### config.mk
export PLATFORM = ihp-sg13g2
export DESIGN_NAME = input_debounce
export DESIGN_NICKNAME = d
export VERILOG_FILES = /design/src/rtl/lab_pkg.sv /design/src/rtl/debounce_ch.sv /design/src/rtl/input_debounce.sv
export SDC_FILE = /design/constraint.sdc
export NUM_CORES = 1
export LEC_CHECK = 0
export BUFFER_PORTS_ARGS = -buffer_cell sg13g2_buf_2
export CAP_MARGIN = 5
export CORE_ASPECT_RATIO = 1.75
export CORE_MARGIN = 25
export CORE_UTILIZATION = 48
export DETAILED_ROUTE_END_ITERATION = 8
export PLACE_DENSITY = 0.69
export SLEW_MARGIN = 20
export SYNTH_ARGS = -nofsm -noshare
export SYNTH_HDL_FRONTEND = slang
export SYNTH_SLANG_ARGS = --single-unit
### constraint.sdc
create_clock -name clk -period 1.4 [get_ports clk]
set_input_delay 0.14 -clock clk [delete_from_list [all_inputs] [get_ports clk]]
set_output_delay 0.14 -clock clk [all_outputs]
set_load 0.01 [all_outputs]
### src/rtl/lab_pkg.sv
// Shared constants and the per-channel debug state type for the input debouncer.
package lab_pkg;

    localparam int STABLE_CNT_DEF = 4;
    localparam int CNT_W_DEF      = 16;

    typedef enum logic {
        ST_STABLE   = 1'b0,
        ST_COUNTING = 1'b1
    } ch_state_e;

endpackage

### src/rtl/debounce_ch.sv
// One debounce channel: 2-flop synchronizer, stability counter FSM, debounced level flop.
// The rise-pulse flop is built only when INPUT_DEBOUNCE_RISE_EN is defined.
module debounce_ch
    import lab_pkg::*;
#(
    parameter int STABLE_CNT = STABLE_CNT_DEF,
    parameter int CNT_W      = CNT_W_DEF
) (
    input  logic clk,
    input  logic rst_n,
    input  logic i_din,
    output logic o_db,
    output logic o_rise
);

    localparam logic [CNT_W-1:0] TERM = CNT_W'(STABLE_CNT - 1);

    logic             r_sync1;
    logic             r_sync2;
    logic             r_db;
    logic [CNT_W-1:0] r_cnt;
    ch_state_e        r_state;
    logic             w_diff;
    logic             w_fire;

    assign w_diff = (r_sync2 != r_db);
    assign w_fire = w_diff && (r_cnt == TERM);
    assign o_db   = r_db;

    // Two-stage synchronizer for the asynchronous raw input.
    always_ff @(posedge clk or negedge rst_n) begin
        if (!rst_n) begin
            r_sync1 <= 1'b0;
            r_sync2 <= 1'b0;
        end else begin
            r_sync1 <= i_din;
            r_sync2 <= r_sync1;
        end
    end

    // Stability FSM: r_state is ST_COUNTING exactly while r_cnt is non-zero.
    always_ff @(posedge clk or negedge rst_n) begin
        if (!rst_n) begin
            r_state <= ST_STABLE;
            r_cnt   <= {CNT_W{1'b0}};
            r_db    <= 1'b0;
        end else begin
            case (r_state)
                ST_STABLE: begin
                    if (w_fire) begin
                        r_db <= r_sync2;
                    end else if (w_diff) begin
                        r_cnt   <= r_cnt + CNT_W'(1);
                        r_state <= ST_COUNTING;
                    end else begin
                        r_cnt <= {CNT_W{1'b0}};
                    end
                end
                ST_COUNTING: begin
                    if (!w_diff) begin
                        r_cnt   <= {CNT_W{1'b0}};
                        r_state <= ST_STABLE;
                    end else if (w_fire) begin
                        r_db    <= r_sync2;
                        r_cnt   <= {CNT_W{1'b0}};
                        r_state <= ST_STABLE;
                    end else begin
                        r_cnt <= r_cnt + CNT_W'(1);
                    end
                end
                default: begin
                    r_cnt   <= {CNT_W{1'b0}};
                    r_state <= ST_STABLE;
                end
            endcase
        end
    end

`ifdef INPUT_DEBOUNCE_RISE_EN
    logic r_rise;

    // Pulse on the same edge that r_db is loaded with a 1 from a 0.
    always_ff @(posedge clk or negedge rst_n) begin
        if (!rst_n) begin
            r_rise <= 1'b0;
        end else begin
            r_rise <= w_fire && r_sync2;
        end
    end

    assign o_rise = r_rise;
`else
    assign o_rise = 1'b0;
`endif

endmodule

### src/rtl/input_debounce.sv
// Two independent debounced switch channels (A, B) with optional rise pulses.
// Optional feature macro: INPUT_DEBOUNCE_RISE_EN (rise pulses; tied to 0 when undefined).
module input_debounce
    import lab_pkg::*;
#(
    parameter int STABLE_CNT = STABLE_CNT_DEF,
    parameter int CNT_W      = CNT_W_DEF
) (
    input  logic clk,
    input  logic rst_n,
    input  logic a,
    input  logic b,
    output logic a_db,
    output logic b_db,
    output logic a_rise,
    output logic b_rise
);

    debounce_ch #(
        .STABLE_CNT (STABLE_CNT),
        .CNT_W      (CNT_W)
    ) u_ch_a (
        .clk    (clk),
        .rst_n  (rst_n),
        .i_din  (a),
        .o_db   (a_db),
        .o_rise (a_rise)
    );

    debounce_ch #(
        .STABLE_CNT (STABLE_CNT),
        .CNT_W      (CNT_W)
    ) u_ch_b (
        .clk    (clk),
        .rst_n  (rst_n),
        .i_din  (b),
        .o_db   (b_db),
        .o_rise (b_rise)
    );

endmodule

Word-level counts from Yosys, hierarchy flattened

Index checks and enable logic that the tools add are counted.

Register bits: 40
Bits of input ports: 4
Output and inout bits: 4
Logic and storage cells: 50

$add $sub $neg: 2
Equal/unequal tests: 8
Multiplexer cells: 26
Bitwise logic cells: 2
Reductions and logical operators: 2

Operator list:

| cell                                                              | count |
|---|---|
| 16-bit two-way mux                                                | 8 |
| 16-bit case mux with 2 select lines                               | 2 |
| 16-bit by 1-bit adder with 16-bit output (second input constant)  | 2 |
| 16-bit by 2-bit == test with 1-bit output (second input constant) | 2 |
| 1-bit two-way mux                                                 | 12 |
| 2-bit != test (second input constant)                             | 4 |
| 1-bit case mux with 2 select lines                                | 4 |
| 1-bit logical AND                                                 | 2 |
| 1-bit != test                                                     | 2 |
| 1-bit NOT                                                         | 2 |

Logic depth before layout (Yosys ltp)

Depth in word-level cells: 5
Gate-level depth with buffers: 5
Mapped depth without buffers: 4

By module

Synthesis repeated with hierarchy kept, for this count alone.

Cells, all modules: 204
Area total of the unflattened synthesis: 3788.5 sq um

Modules (own cells, without submodules):

| module      | instances | cells each | area each (sq um) | sequential area each (sq um) |
|---|---|---|---|---|
| debounce_ch | 2         | 102        | 1894.2            | 979.8 |

Least setup slack after synthesis

Ideal clock, no wire load.

Path type: register to register
From: register u_ch_b.r_cnt[0]
To: register u_ch_b.r_cnt[15]
Setup time: 0.118 ns
Arrival time: 0.918 ns
Required time: 1.282 ns
Path slack: 0.364 ns
Cell stages (with the launch flop): 6
Buffers on the path: 1
Period minus slack after synthesis: 1.036 ns
Cell sequence: dfrbpq_1 -> nand4_1 -> buf_4 -> nor4_2 -> nand3_1 -> mux2_1

Word-level cells in the longest chain between the ends: 5
Elaborated cells between the ends (all ways): 9
Those cells by class: add/sub (1); eq/ne (2); mux (5); reduce/logical (1)

Ends and longest elaborated chain:

| element                                                                          | line              | source |
|---|---|---|
| start, declared                                                                  | debounce_ch.sv:21 | `logic [CNT_W-1:0] r_cnt;` |
| start signal, assigned                                                           | debounce_ch.sv:45 | `r_cnt <= {CNT_W{1'b0}};` |
| start signal, assigned                                                           | debounce_ch.sv:53 | `r_cnt <= r_cnt + CNT_W'(1);` |
| start signal, assigned                                                           | debounce_ch.sv:56 | `r_cnt <= {CNT_W{1'b0}};` |
| branches (longest 5 deep; another with 16-bit by 1-bit adder with 16-bit output) | --                |  |

Several ways; the timed one is not identified. The select of a mux whose other input is x is not followed.
A chain may end at the register's enable or synchronous reset.

Worst setup path in the final report

From: register u_ch_a.r_cnt[4]
To: register u_ch_a.r_cnt[11]

Word-level cells in the longest chain between the ends: 5
Elaborated cells between the ends (all ways): 9
Those cells by class: add/sub (1); eq/ne (2); mux (5); reduce/logical (1)

Ends and longest elaborated chain:

| element                                                                          | line |
|---|---|
| start, declared                                                                  | debounce_ch.sv:21 |
| start signal, assigned                                                           | debounce_ch.sv:45 |
| start signal, assigned                                                           | debounce_ch.sv:53 |
| start signal, assigned                                                           | debounce_ch.sv:56 |
| branches (longest 5 deep; another with 16-bit by 1-bit adder with 16-bit output) | -- |

Several ways; the timed one is not identified. The select of a mux whose other input is x is not followed.

==> flow_summary.toml <==
[grt]
track_usage = 0.0419
antenna_found_initial = 0
grt_overflow = 0
grt_pass1_vias = 1403
grt_max_degree = 9
grt_pass1_wl_um = 8720

[run_status]
outcome = "completed"

[power_and_ir_drop]
vdd_ir_drop_max_mv = 9.74
power.density_mw_per_mm2 = 717
p_leak_uw = 0.219
p_total_uw = 2780

[timing]
relSlewSlack = 0.857
worstMarginPinSlew_ns = 0.358
fmax_ghz = 0.847
report.final.setup_viol = 0
final-hold-violation-count = 0
final.setup.tns_ns = 0
min_period_over_period = 0.843
fanout_violations = 0
skew_ns = 0.00355
period_minus_slack_ns = 1.18
rsz0062_at_grt = "no"
maxSlewViolCount = 0
worst_slack_ns = 0.219

[final_layout]
fillers = 380
n_antenna_cell = 0
utilization = 0.546
layout_common_cells = "dfrbpq_1 (40), nor2_1 (27), buf_1 (18)"
reg.largest.list = "u_ch_a.r_cnt: 16 flops, u_ch_b.r_cnt: 16 flops"
layout_commonest_cell = "dfrbpq_1"
drive_above_1_share = 0.0830
area.growth.synth_to_final_pct = 7.93
nets = 235

[routing]
viasPerCell = 6.44
wirelength_um = 5320
drcViolationCount = 0
drtAntennaViolNets = 0
first_pass_iters = 4
first_iter_violations = 120
vias = 1475
routedWlPerCell_um = 23.2

[setup_path]
rr_endpoint = "u_ch_a.r_cnt[11]"
reg2reg_from = "u_ch_a.r_cnt[4]"
crit_path_max_incr_delay_ns = 0.33
r2r_slack_ns = 0.22
cp_max_fo = 7
crit_chain = "nand4_1 > nor4_1 > xnor2_1 > nor2_1"
critical_path_class = "reg2reg"
cp_slowest_cell = "nand4_1"
critPathCaptureType = "flip-flop"
start_kind = "flip-flop"
cp.arrival_ns = 1.29
worstRegToRegCells = 4
required_ns = 1.51
crit_family = "simple AND/OR/NAND/NOR gates"
cp_num_buf_inv = 0

[place]
port_buffers = 5
dp_worst_setup_slack_ns = 0.236
gp_congestion = 0.442
dpl.hpwl_um = 4090

[yosys]
synth_seq_area_share = 0.545
synth_cell_type_count = 26
postSynthCellCount = 202
synth_top_area_frac = 0.545
avgSynthCellArea_um2 = 17.8
synth_comb_area_leader = "simple AND/OR/NAND/NOR gates"
yosysWarnings = 1
syn-cell-area_mm2 = 0.00359
muxShareOfSynthArea = 0.0152
ys_seq_elements = 40
synth-xor-area-share = 0.101
synth_area_leaders = "dfrbpq_1 (55%), xnor2_1 (6.9%), nor2_1 (5.5%)"
yosys.area.top_type = "dfrbpq_1"
synthSimpleGateAreaFrac = 0.274
synth-compound-area-share = 0.0283

[cts]
clock_latency_ns = 0.23
cts_setup_buffers = 0
cts-buffers-inserted = 9
path_clk_slew_ns = 0.04
cts_tree = "done"
cts_sinks = 40
cts_buffer_depth = 2
h-tree-depth = 3
cts_resized = 0
cts-root-buf = "buf_4"

[job]
drv_cap = 0

[floorplanning]
die_h_um = 164
dieWidth_um = 115
die_area_mm2 = 0.0190
ioPinCount = 8
fp.coreArea_mm2 = 0.00710
floorplan.initialDensity = 0.506
tap_cells = 0
rows = 29

[min_path]
holdCritPathClass = "in2async"
[worst max path at each step]
stage / startpoint / to / cells after the start
2_1_floorplan: u_ch_b.r_cnt[0] / u_ch_b.r_cnt[15] / 5
3_3_place_gp: u_ch_a.r_cnt[2] / u_ch_a.r_cnt[14] / 6
3_5_place_dp: u_ch_a.r_cnt[7] / u_ch_a.r_cnt[11] / 4
4_1_cts: u_ch_a.r_cnt[7] / u_ch_a.r_cnt[11] / 4
5_1_grt: u_ch_a.r_cnt[5] / u_ch_a.r_cnt[11] / 4
6_report: u_ch_a.r_cnt[4] / u_ch_a.r_cnt[11] / 4
[what timing repair did]
item / 4_1_cts / 5_1_grt
setup endpoints to repair: 0 / 0
hold endpoints to repair: 2 / 0
hold buffers: 2 / 0
[metal layers]
metal,vias to the layer above,track usage,routed length (um)
Metal2,667,0.128,3420
Metal1,775,-,-
Metal5,-,0,0
Metal3,33,0.0503,1730
Metal4,0,0.000753,181
[synthesized netlist by cell type, drive strengths merged]
library cell  instances
a21o                  4
a21oi                 2
a221oi                1
and2                  4
and3                  1
and4                  2
buf                  10
dfrbpq               40
inv                   8
mux2                  3
nand2                12
nand2b                6
nand3                17
nand3b                1
nand4                 4
nor2                 27
nor2b                 3
nor3                 14
nor4                 13
o21ai                 2
or4                   2
tielo                 1
xnor2                17
xor2                  8
[final cells by class]
| class | count | area (um2) | area share |
|---|---|---|---|
| sequential | 40 | 1960 | 0.505 |
| multi-input combinational | 143 | 1500 | 0.387 |
| timing repair buffer | 27 | 227 | 0.0585 |
| clock buffer | 9 | 131 | 0.0337 |
| inverter | 8 | 43.5 | 0.0112 |
| tie | 2 | 14.5 | 0.00374 |
[cells by family (layout without fill, tap and decap cells)]
logic type | count (synthesis) | count (layout)
muxes | 3 | 3
other | 1 | 2
and+or+nand+nor | 106 | 106
buffers and inverters | 18 | 44
AOI/OAI and AO/OA | 9 | 9
xor gates and xnor gates | 25 | 25
DFF | 40 | 40
[power by group]
part	internal, uW	switching (uW)	total, uW
combinational	219	267	486
clock	235	243	478
sequential	1730	91.2	1820
[stage by stage]
stage | cell area (um2) | std cells | hold WS, ns
5_1_grt | 3880 | 229 | 0.145
6_report | 3880 | 229 | 0.155
2_1_floorplan | 3600 | 203 | 0.172
3_3_place_gp | 3710 | 218 | 0.186
4_1_cts | 3880 | 229 | 0.153
3_5_place_dp | 3710 | 218 | 0.188
Power figures use the tool's default switching activity.
